<file path="src/rtl/synth_pkg.sv">
// Shared types and default widths for the voice scheduler slice.
package synth_pkg;

  localparam int unsigned DEF_PHASE_W    = 24;
  localparam int unsigned DEF_SINE_ARG_W = 13;
  localparam int unsigned DEF_SAMPLE_W   = 18;

  typedef enum logic [1:0] {
    IDLE,
    ISSUE,
    DRAIN,
    DONE
  } sched_state_t;

  typedef logic [DEF_PHASE_W-1:0] phase_t;

endpackage

</file>
<file path="src/rtl/voice_scheduler_regfile.sv">
// Per-voice frequency, gate and phase storage with a config write port and an
// issue-stage read-modify-write port on the phase.
module voice_regfile
  import synth_pkg::*;
#(
  parameter int unsigned NUM_VOICES = 8,
  parameter int unsigned PHASE_W    = DEF_PHASE_W,
  parameter int unsigned SINE_ARG_W = DEF_SINE_ARG_W,
  localparam int unsigned VIDX_W    = $clog2(NUM_VOICES)
) (
  input  logic                  i_Clock,
  input  logic                  i_Reset,
  input  logic                  i_CfgWrite,
  input  logic [VIDX_W-1:0]     i_CfgVoice,
  input  logic [PHASE_W-1:0]    i_CfgFreq,
  input  logic                  i_CfgGate,
  input  logic                  i_IssueEn,
  input  logic [VIDX_W-1:0]     i_IssueVoice,
  output logic [SINE_ARG_W-1:0] o_IssueArg,
  output logic                  o_IssueGate
);

  logic [PHASE_W-1:0]    freq_q  [NUM_VOICES];
  logic [PHASE_W-1:0]    freq_d  [NUM_VOICES];
  logic [PHASE_W-1:0]    phase_q [NUM_VOICES];
  logic [PHASE_W-1:0]    phase_d [NUM_VOICES];
  logic [NUM_VOICES-1:0] gate_q;
  logic [NUM_VOICES-1:0] gate_d;
  logic [PHASE_W-1:0]    rd_phase;
  logic [PHASE_W-1:0]    rd_freq;

  // Issue-port read: pre-update phase and the config in force this cycle.
  assign rd_phase    = phase_q[i_IssueVoice];
  assign rd_freq     = freq_q[i_IssueVoice];
  assign o_IssueGate = gate_q[i_IssueVoice];
  assign o_IssueArg  = rd_phase[PHASE_W-1 -: SINE_ARG_W];

  // Phase step uses the old config; a same-cycle config write lands for the next frame.
  always_comb begin
    freq_d  = freq_q;
    gate_d  = gate_q;
    phase_d = phase_q;
    if (i_IssueEn) begin
      phase_d[i_IssueVoice] = o_IssueGate ? rd_phase + rd_freq : '0;
    end
    if (i_CfgWrite) begin
      freq_d[i_CfgVoice] = i_CfgFreq;
      gate_d[i_CfgVoice] = i_CfgGate;
    end
  end

  // Storage registers.
  always_ff @(posedge i_Clock or posedge i_Reset) begin
    if (i_Reset) begin
      freq_q  <= '{default: '0};
      phase_q <= '{default: '0};
      gate_q  <= '0;
    end else begin
      freq_q  <= freq_d;
      phase_q <= phase_d;
      gate_q  <= gate_d;
    end
  end

endmodule

</file>
<file path="src/rtl/voice_scheduler.sv">
// Time-multiplexes one sine lookup across all voices each sample tick and mixes
// the gated results into a single sample.
module voice_scheduler
  import synth_pkg::*;
#(
  parameter int unsigned NUM_VOICES   = 8,
  parameter int unsigned PHASE_W      = DEF_PHASE_W,
  parameter int unsigned SINE_ARG_W   = DEF_SINE_ARG_W,
  parameter int unsigned SAMPLE_W     = DEF_SAMPLE_W,
  parameter int unsigned SINE_LATENCY = 1,
  localparam int unsigned VIDX_W      = $clog2(NUM_VOICES),
  localparam int unsigned ACC_W       = SAMPLE_W + VIDX_W
) (
  input  logic                       i_Clock,
  input  logic                       i_Reset,
  input  logic                       i_SampleTick,
  input  logic                       i_CfgWrite,
  input  logic [VIDX_W-1:0]          i_CfgVoice,
  input  logic [PHASE_W-1:0]         i_CfgFreq,
  input  logic                       i_CfgGate,
  output logic [SINE_ARG_W-1:0]      o_SineArg,
  output logic                       o_SineArgValid,
  input  logic signed [SAMPLE_W-1:0] i_SineResult,
  output logic signed [ACC_W-1:0]    o_Sample,
  output logic                       o_SampleValid,
  output logic                       o_Busy,
  output logic                       o_Overrun
);

  // Counter steps through voices in ISSUE and through latency cycles in DRAIN.
  localparam int unsigned CNT_MAX = (NUM_VOICES > SINE_LATENCY) ? NUM_VOICES : SINE_LATENCY;
  localparam int unsigned CNT_W   = $clog2(CNT_MAX);

  sched_state_t             state_q, state_d;
  logic [CNT_W-1:0]         cnt_q, cnt_d;
  logic signed [ACC_W-1:0]  acc_q, acc_d;
  logic signed [ACC_W-1:0]  sample_q, sample_d;
  logic                     sample_valid_q, sample_valid_d;
  logic                     busy_q, busy_d;
  logic                     overrun_q, overrun_d;
  logic [SINE_LATENCY-1:0]  tag_valid_q, tag_valid_d;
  logic [SINE_LATENCY-1:0]  tag_gate_q, tag_gate_d;
  logic                     issue_en;
  logic [SINE_ARG_W-1:0]    issue_arg;
  logic                     issue_gate;

  assign issue_en = (state_q == ISSUE);

  voice_regfile #(
    .NUM_VOICES (NUM_VOICES),
    .PHASE_W    (PHASE_W),
    .SINE_ARG_W (SINE_ARG_W)
  ) u_regfile (
    .i_Clock      (i_Clock),
    .i_Reset      (i_Reset),
    .i_CfgWrite   (i_CfgWrite),
    .i_CfgVoice   (i_CfgVoice),
    .i_CfgFreq    (i_CfgFreq),
    .i_CfgGate    (i_CfgGate),
    .i_IssueEn    (issue_en),
    .i_IssueVoice (VIDX_W'(cnt_q)),
    .o_IssueArg   (issue_arg),
    .o_IssueGate  (issue_gate)
  );

  // Sine argument is a direct decode of the state and regfile flops.
  assign o_SineArg      = issue_en ? issue_arg : '0;
  assign o_SineArgValid = issue_en;
  assign o_Sample       = sample_q;
  assign o_SampleValid  = sample_valid_q;
  assign o_Busy         = busy_q;
  assign o_Overrun      = overrun_q;

  // Next-state, alignment pipe, mix accumulation and sample publish.
  always_comb begin
    state_d        = state_q;
    cnt_d          = cnt_q;
    acc_d          = acc_q;
    sample_d       = sample_q;
    sample_valid_d = 1'b0;
    overrun_d      = i_SampleTick && (state_q != IDLE);

    tag_valid_d[0] = issue_en;
    tag_gate_d[0]  = issue_en && issue_gate;
    for (int i = 1; i < int'(SINE_LATENCY); i++) begin
      tag_valid_d[i] = tag_valid_q[i-1];
      tag_gate_d[i]  = tag_gate_q[i-1];
    end

    if (tag_valid_q[SINE_LATENCY-1] && tag_gate_q[SINE_LATENCY-1]) begin
      acc_d = acc_q + ACC_W'(i_SineResult);
    end

    case (state_q)
      IDLE: begin
        if (i_SampleTick) begin
          state_d = ISSUE;
          cnt_d   = '0;
          acc_d   = '0;
        end
      end
      ISSUE: begin
        if (cnt_q == CNT_W'(NUM_VOICES - 1)) begin
          state_d = DRAIN;
          cnt_d   = '0;
        end else begin
          cnt_d = cnt_q + CNT_W'(1);
        end
      end
      DRAIN: begin
        if (cnt_q == CNT_W'(SINE_LATENCY - 1)) begin
          state_d        = DONE;
          cnt_d          = '0;
          sample_d       = acc_d;
          sample_valid_d = 1'b1;
        end else begin
          cnt_d = cnt_q + CNT_W'(1);
        end
      end
      DONE: begin
        state_d = IDLE;
      end
      default: begin
        state_d = IDLE;
      end
    endcase

    busy_d = (state_d != IDLE);
  end

  // State and output registers.
  always_ff @(posedge i_Clock or posedge i_Reset) begin
    if (i_Reset) begin
      state_q        <= IDLE;
      cnt_q          <= '0;
      acc_q          <= '0;
      sample_q       <= '0;
      sample_valid_q <= 1'b0;
      busy_q         <= 1'b0;
      overrun_q      <= 1'b0;
      tag_valid_q    <= '0;
      tag_gate_q     <= '0;
    end else begin
      state_q        <= state_d;
      cnt_q          <= cnt_d;
      acc_q          <= acc_d;
      sample_q       <= sample_d;
      sample_valid_q <= sample_valid_d;
      busy_q         <= busy_d;
      overrun_q      <= overrun_d;
      tag_valid_q    <= tag_valid_d;
      tag_gate_q     <= tag_gate_d;
    end
  end

endmodule
</file>
<file path="config.mk">
export PLATFORM = asap7
export DESIGN_NAME = voice_scheduler
export DESIGN_NICKNAME = d
export VERILOG_FILES = /design/src/rtl/synth_pkg.sv /design/src/rtl/voice_scheduler_regfile.sv /design/src/rtl/voice_scheduler.sv
export SDC_FILE = /design/constraint.sdc
export NUM_CORES = 1
export LEC_CHECK = 0
export BUFFER_PORTS_ARGS = -buffer_cell BUFx2_ASAP7_75t_R
export CAP_MARGIN = 20
export CORE_MARGIN = 1
export CORE_UTILIZATION = 50
export CORNER = BC
export CTS_BUF_LIST = BUFx4_ASAP7_75t_R BUFx8_ASAP7_75t_R
export DETAILED_ROUTE_END_ITERATION = 6
export MAX_ROUTING_LAYER = M5
export PLACE_DENSITY = 0.71
export SLEW_MARGIN = 20
export SYNTH_ARGS = -nofsm -noshare
export SYNTH_HDL_FRONTEND = slang
export SYNTH_HIERARCHICAL = 1
export SYNTH_MINIMUM_KEEP_SIZE = 0
export SYNTH_SLANG_ARGS = --single-unit
</file>
<file path="constraint.sdc">
# times in ps, capacitances in fF
create_clock -name i_Clock -period 840 [get_ports i_Clock]
set_input_delay 126 -clock i_Clock [delete_from_list [all_inputs] [get_ports i_Clock]]
set_output_delay 126 -clock i_Clock [all_outputs]
set_load 3 [all_outputs]
</file>
==> out/results.tsv, run 1 <==
metric	value	unit
outcome	completed	
global-route wire length before repair	12.9	mm
dpl hpwl	5.32	mm
complex-gate fraction of the synthesized area	23.3	%
# fillers	3702	
final setup TNS	0	ps
Starting Density	50.7	%
core box area	751	um^2
FP Rows	101	
setup violators final	0	
total grt overflow	0	
#FFs+latches synth	444	
GRT Total Usage	15.0	%
synth unique cells	53	
diode count	0	
Avg Inst Size Synth	0.145	um^2
Max Clock Skew	6.25	ps
drt drc	0	
synthesized-area fraction occupied by and/or/nand/nor cells	21.8	%
DRT iter0 DRCs	708	
max cap viols	0	
post-route core utilization	55.4	%
area grow syn2layout	9.19	%
GPL Wtd Cong	0.677	
total power	5.73	mW
Worst Tran Pin Value	223	ps
reg2reg path depth	13	
Hold WC Path Type	reg -> reg	
ys async rst share	100	%
max frequency	1530	MHz
CTS root buffer	BUFx8	
Critical R2R Launch	cnt_q[0]	
RSZ-0062 raised after global routing	no	
Critical Path Source Type	register	
critical path class	reg -> out	
Worst-Skew Late Latency	69	ps
cells after synthesis	2632	
Final WS setup	187	ps
CTS HTree Levels	2	
Worst EP required	714	ps
routed length per instance	2.52	um
largest family of logic cells by synthesized area	compound AO/OA/AOI/OAI gates	
die area	877	um^2
via/cell ratio	7.78	
CTS tree	done	
synthesized area	381	um^2
I/O Buffers	87	
# IOs	88	
CP arrival	527	ps
number of global-route vias before repair	23500	
Peak VDD IR	5.28	mV
Place WS	256	ps
hold-fix buffers at CTS	0	
clock sink count	444	
Post-synth top flop	DFFASRHQNx1	
Commonest cells post-synth	DFFASRHQNx1 (444), NAND2x1 (444), OA21x2 (226)	
post-synthesis adder-cell area fraction	0.899	%
clock slew at reported path FFs	12	ps
ranking of synthesized cells by area	DFFASRHQNx1 (44%), NAND2x1 (10%), OA21x2 (6.1%)	
period utilization	77.7	%
Setup Fix Bufs, Post-CTS	0	
routed via count	26100	
final hold viol count	0	
layout cell share with drive strength beyond 1	30.2	%
Max Root-Sink Buffers	3	
Reg2Reg Setup Slack	231	ps
min-delay src	u_regfile/phase_q[83]	
worst reg2reg endpoint	u_regfile/phase_q[136]	
sequential element share of the synthesized area	44.2	%
CP Max Fanout	77	
cell taking the most area after synthesis	DFFASRHQNx1	
XOR/XNOR Fraction of Synth Area	3.50	%
worst hold endpoint	u_regfile/phase_q[83]	
count of non-filler cells in the finished layout	3357	
Die W	29.6	um
clock buffer count from CTS	51	
hold depth	1	
pwr/cell area	13800	nW/um^2
WL final	8.47	mm
Rel. slew slack	30.3	%
leakage	213	nW
Final ANT Viol Nets	0	
Slew Viols, Final	0	
crit path capture type	output pin	
post-CTS sizing	0	
layout net count	3122	
Tmin final	653	ps
top cell type's share of synthesized area	44.2	%
dpl cells	3266	
pin count of the biggest net entering global routing	135	
DR pass1 iterations	4	
synth warn	33	
DIE HEIGHT	29.6	um
per-layer routing:
layer	vias up	track usage, %	share of wire (%)	wire (um)
M1	9338	-	-	-
M2	14900	28.4	37	3110
M3	1681	23.6	49	4180
M4	176	2.43	11	972
M5	0	2.10	2.4	205
M6	0	-	0	0
M7	-	-	0	0
where the power goes:
group	switching (mW)	internal [mW]
Sequential	0.207	1.06
Combinational	2.11	1.69
Clock	0.287	0.375
Total	2.60	3.12
placed cells by master, fill, tap and decap left out, types with 8 or more instances in the layout:
cell type | Yosys | final
AND2x2 | 148 | 148
AND3x1 | 53 | 53
AND4x1 | 14 | 14
AO211x2 | 19 | 19
AO21x1 | 185 | 185
AO21x2 | 9 | 9
AO221x1 | 9 | 9
AO22x1 | 9 | 9
AO32x1 | 8 | 8
AO33x2 | 19 | 19
AOI211x1 | 14 | 14
AOI21x1 | 26 | 26
BUFx2 | 133 | 87
BUFx3 | 19 | 24
BUFx4 | 0 | 16
BUFx8 | 0 | 61
DFFASRHQNx1 | 444 | 444
INVx1 | 196 | 194
INVx2 | 5 | 11
MAJx2 | 23 | 23
NAND2x1 | 444 | 444
NOR2x1 | 144 | 144
NOR3x1 | 8 | 8
OA211x2 | 151 | 151
OA21x2 | 226 | 226
OAI21x1 | 13 | 13
OAI22x1 | 68 | 68
OR2x2 | 27 | 27
OR3x1 | 56 | 56
OR4x1 | 17 | 17
TIEHIx1 | 2 | 444
XNOR2x2 | 55 | 55
XOR2x2 | 25 | 25
registers in the layout, summed over array words and instances (netlist names):
name,flops
acc_q,21
o_SampleValid,1
u_regfile/phase_q,192
o_Busy,1
cnt_q,3
o_Overrun,1
tag_gate_q,1
o_Sample,21
state_q,2
u_regfile/gate_q,8
tag_valid_q,1
u_regfile/freq_q,192
logic make-up after synthesis:
| family | after synthesis |
|---|---|
| AND/OR/NAND/NOR | 928 |
| AO/OA/AOI/OAI | 772 |
| flip-flops | 444 |
| buffers and inverters | 378 |
| XOR/XNOR | 83 |
| adder cells (fa/ha/maj) | 25 |
| other | 2 |
stage by stage:
step                      cell area, um^2  hold WS [ps]
after floorplan                       400          37.6
after global placement                402          38.6
after detailed placement              402          38.8
after CTS                             415          39.0
after global routing                  416          39.5
final                                 416          39.0
how the worst max path moves through the flow:
stage / startpoint / endpoint / slack (ps)
after global routing: cnt_q[0] / o_SineArg[10] / 179
after floorplan: i_Reset / u_regfile/freq_q[0] / 341
after CTS: cnt_q[0] / o_SineArg[10] / 204
final: cnt_q[0] / o_SineArg[10] / 187
after detailed placement: cnt_q[0] / u_regfile/phase_q[136] / 256
after global placement: cnt_q[0] / u_regfile/phase_q[136] / 264
area by class of cell:
type	instances	area (um^2)	share of cell area (%)
multi-input cells	1808	189	45.3
well taps	253	7.38	1.77
repair buffers	119	10.3	2.48
clock buffers	77	12.3	2.96
clock inverters	10	0.671	0.161
inverters	202	9.05	2.18
flip-flops and latches	444	168	40.4
tie cells	444	19.4	4.67
critical path, cell delays in order, from the launching register on:
cell and delay (ps):
DFFASRHQNx1 62, INVx3 58, INVx4 106, BUFx3 53, NAND2x1 10, OA211x2 30, OR4x1 46, AND3x1 21
BUFx2 17
Note: power is estimated with default switching activity, not from simulation.
==> run 2: changes to the inputs <==
Settings changed: ABC_AREA set to 1, PLACE_DENSITY 0.71 to 0.68.
Clock period 840 ps to 610 ps, I/O delays scaled along.
==> run 2 against run 1 <==
Compared with the run above:
- the run now ends with slew limit unresolved
- via count increased by 3.6%
- worst setup slack got worse by 92 ps
- largest cell class unchanged
- register-to-register slack got worse by 140 ps
- synthesized cell count increased by 20%
- flip-flop and latch count unchanged
- cell count increased by 16%
- die area increased by 9.7%
- non-clock buffer count decreased by 3
- clock skew increased by 1.1 ps
==> out/results.tsv, run 2 <==
metric	value	unit	change
diode count	0		unchanged
max frequency	1940	MHz	
Reg area	168	um^2	unchanged
cells after synthesis	3157		was 2,632
most common cell in the netlist	NAND2x1		
WL final	8.40	mm	was 8.47 mm
top cell type's share of synthesized area	40.0	%	was 44.2%
Tmin final	515	ps	
Slowest-stage cell, CP	NAND2x1		was INVx4
Top Registers	u_regfile/freq_q x192, u_regfile/phase_q x192		unchanged
cell taking the most area after synthesis	DFFASRHQNx1		unchanged
Worst EP required	667	ps	was 714 ps
Slew Viols, Final	18		was 0
max cap viols	0		unchanged
clock buffer count from CTS	53		was 51
DR pass1 iterations	4		unchanged
Die W	31.0	um	was 29.6 um
via/cell ratio	6.93		was 7.78
final hold viol count	0		unchanged
pin count of the biggest net entering global routing	109		was 135
core box area	836	um^2	was 751 um^2
ys async rst share	100	%	unchanged
finished layout cell area	458	um^2	was 416 um^2
Final ANT Viol Nets	0		unchanged
Critical Path Source Type	register		unchanged
area grow syn2layout	8.75	%	was 9.19%
global-route wire length before repair	13.1	mm	was 12.9 mm
Multi-input gate area	221	um^2	was 189 um^2
routed length per instance	2.15	um	was 2.52 um
# IOs	88		unchanged
final setup TNS	0	ps	unchanged
# fillers	4588		was 3,702
number of global-route vias before repair	24200		was 23,500
crit path capture type	register		was output pin
GPL Wtd Cong	0.644		was 0.677
dpl hpwl	5.51	mm	was 5.32 mm
CTS tree	done		unchanged
placed cell area	443	um^2	was 402 um^2
outcome	finished, violations left		was completed
clock sink count	444		unchanged
synth warn	33		unchanged
routed via count	27100		was 26,100
Setup Fix Bufs, Post-CTS	0		unchanged
Max Clock Skew	7.39	ps	was 6.25 ps
Commonest cells post-synth	NAND2x1 (755), DFFASRHQNx1 (444), INVx1 (364)		was DFFASRHQNx1 (444), NAND2x1 (444), OA21x2 (226)
WP buf/inv	4		unchanged
most frequent cells in the layout	NAND2x1 (749), DFFASRHQNx1 (444), TIEHIx1 (444), INVx1 (362), NOR2x1 (349)		was NAND2x1 (444), DFFASRHQNx1 (444), TIEHIx1 (444), OA21x2 (226), INVx1 (194)
sequential element share of the synthesized area	40.0	%	was 44.2%
layout net count	3651		was 3,122
Worst-Skew Late Latency	71	ps	was 69 ps
die area	962	um^2	was 877 um^2
layout cell share with drive strength beyond 1	18.4	%	was 30.2%
hold-fix buffers at CTS	0		unchanged
period utilization	84.4	%	
Starting Density	50.3	%	was 50.7%
CP Max Fanout	84		was 77
clock slew at reported path FFs	11	ps	was 12 ps
Max Root-Sink Buffers	3		unchanged
Worst Tran Pin Value	335	ps	was 223 ps
critical path class	reg -> reg		was reg -> out
CP arrival	572	ps	was 527 ps
RSZ-0062 raised after global routing	no		unchanged
total grt overflow	0		unchanged
setup violators final	0		unchanged
Rel. slew slack	-4.79	%	was 30.3%
CTS root buffer	BUFx8		unchanged
CTS HTree Levels	2		unchanged
Hold WC Path Type	in -> async		was reg -> reg
post-CTS sizing	0		unchanged
Avg Inst Size Synth	0.133	um^2	was 0.145 um^2
delay-heaviest family, CP	simple AND/OR/NAND/NOR gates		was buffers and inverters
GRT Total Usage	13.7	%	was 15.0%
synth unique cells	43		was 53
FP Rows	107		was 101
I/O Buffers	87		unchanged
DIE HEIGHT	31.0	um	was 29.6 um
Post-synth top flop	DFFASRHQNx1		unchanged
CP dominant cell by count	AOI21x1		
Slowest Stage Delay on Critical Path	55	ps	was 106 ps
#FFs+latches synth	444		unchanged
synthesized area	421	um^2	was 381 um^2
most common cell after layout, fill and taps aside	NAND2x1		
ranking of synthesized cells by area	DFFASRHQNx1 (40%), NAND2x1 (16%), NOR2x1 (7.3%)		was DFFASRHQNx1 (44%), NAND2x1 (10%), OA21x2 (6.1%)
drt drc	0		unchanged
Cell Chain, Critical Path	INVx3 -> BUFx6f -> NAND2x1 -> NAND3x1 -> NAND2x1 -> NOR2x1 -> XNOR2x2 -> NOR2x1 -> NAND2x1 -> INVx1 -> AOI21x1 -> AOI21x1 -> INVx1 -> AOI21x1 -> OAI21x1 -> AOI21x1		was INVx3 -> INVx4 -> BUFx3 -> NAND2x1 -> OA211x2 -> OR4x1 -> AND3x1 -> BUFx2
DRT iter0 DRCs	494		was 708
failing checks	slew limit		
==> run 2: worst paths after layout <==
path	endpoint	start	slack [ps]	cells past startpoint
min reg2reg	cnt_q[2]	cnt_q[2]	44	1
max	u_regfile/phase_q[141]	cnt_q[0]	95	16
max reg2reg	u_regfile/phase_q[141]	cnt_q[0]	95	16
max in group asynchronous	u_regfile/freq_q[16]	i_Reset	414	4
min	u_regfile/phase_q[132]	i_Reset	32	2
min in group i_Clock	o_Overrun	i_SampleTick	35	2
==> run 2: routing by layer <==
layer,part of all wire (%),up-vias,routed length [um],track usage [%]
M1,-,10300,-,-
M2,40,15300,3330,26.0
M3,50,1321,4200,21.9
M4,8.7,109,734,1.90
M5,1.6,0,136,1.48
M6,0,0,0,-
M7,0,-,0,-
==> run 2: cells by family after synthesis <==
group / after synthesis / share of synthesized area [%]
buffers and inverters: 549 / 7.68
adders and majority gates: 6 / 0.222
other: 2 / 0.0208
DFF: 444 / 40.0
and+or+nand+nor: 1351 / 30.4
AOI/OAI and AO/OA: 732 / 18.8
xor gates and xnor gates: 73 / 2.82
==> run 2: final cells by class <==
| type | count | share of cell area (%) |
|---|---|---|
| clock buffers | 88 | 3.06 |
| clock inverters | 6 | 0.150 |
| inverters | 378 | 3.69 |
| multi-input cells | 2162 | 48.2 |
| flip-flops and latches | 444 | 36.8 |
| well taps | 268 | 1.71 |
| tie cells | 444 | 4.24 |
| repair buffers | 116 | 2.17 |
==> run 2: stage by stage <==
stage | instances | hold slack [ps] | setup WS, ps | util, %
after floorplan | 3599 | 42.7 | 146 | -
after global placement | 3811 | 43.9 | 155 | 52.9
after detailed placement | 3811 | 44.2 | 155 | 52.9
after CTS | 3905 | 29.8 | 107 | 54.7
after global routing | 3906 | 28.8 | 89.6 | 54.7
final | 3906 | 31.6 | 95.0 | 54.7
Power of run 2 is left out: the tool's default activity adds up to more than one toggle a clock period on the data nets, which glitch-free logic cannot reach.
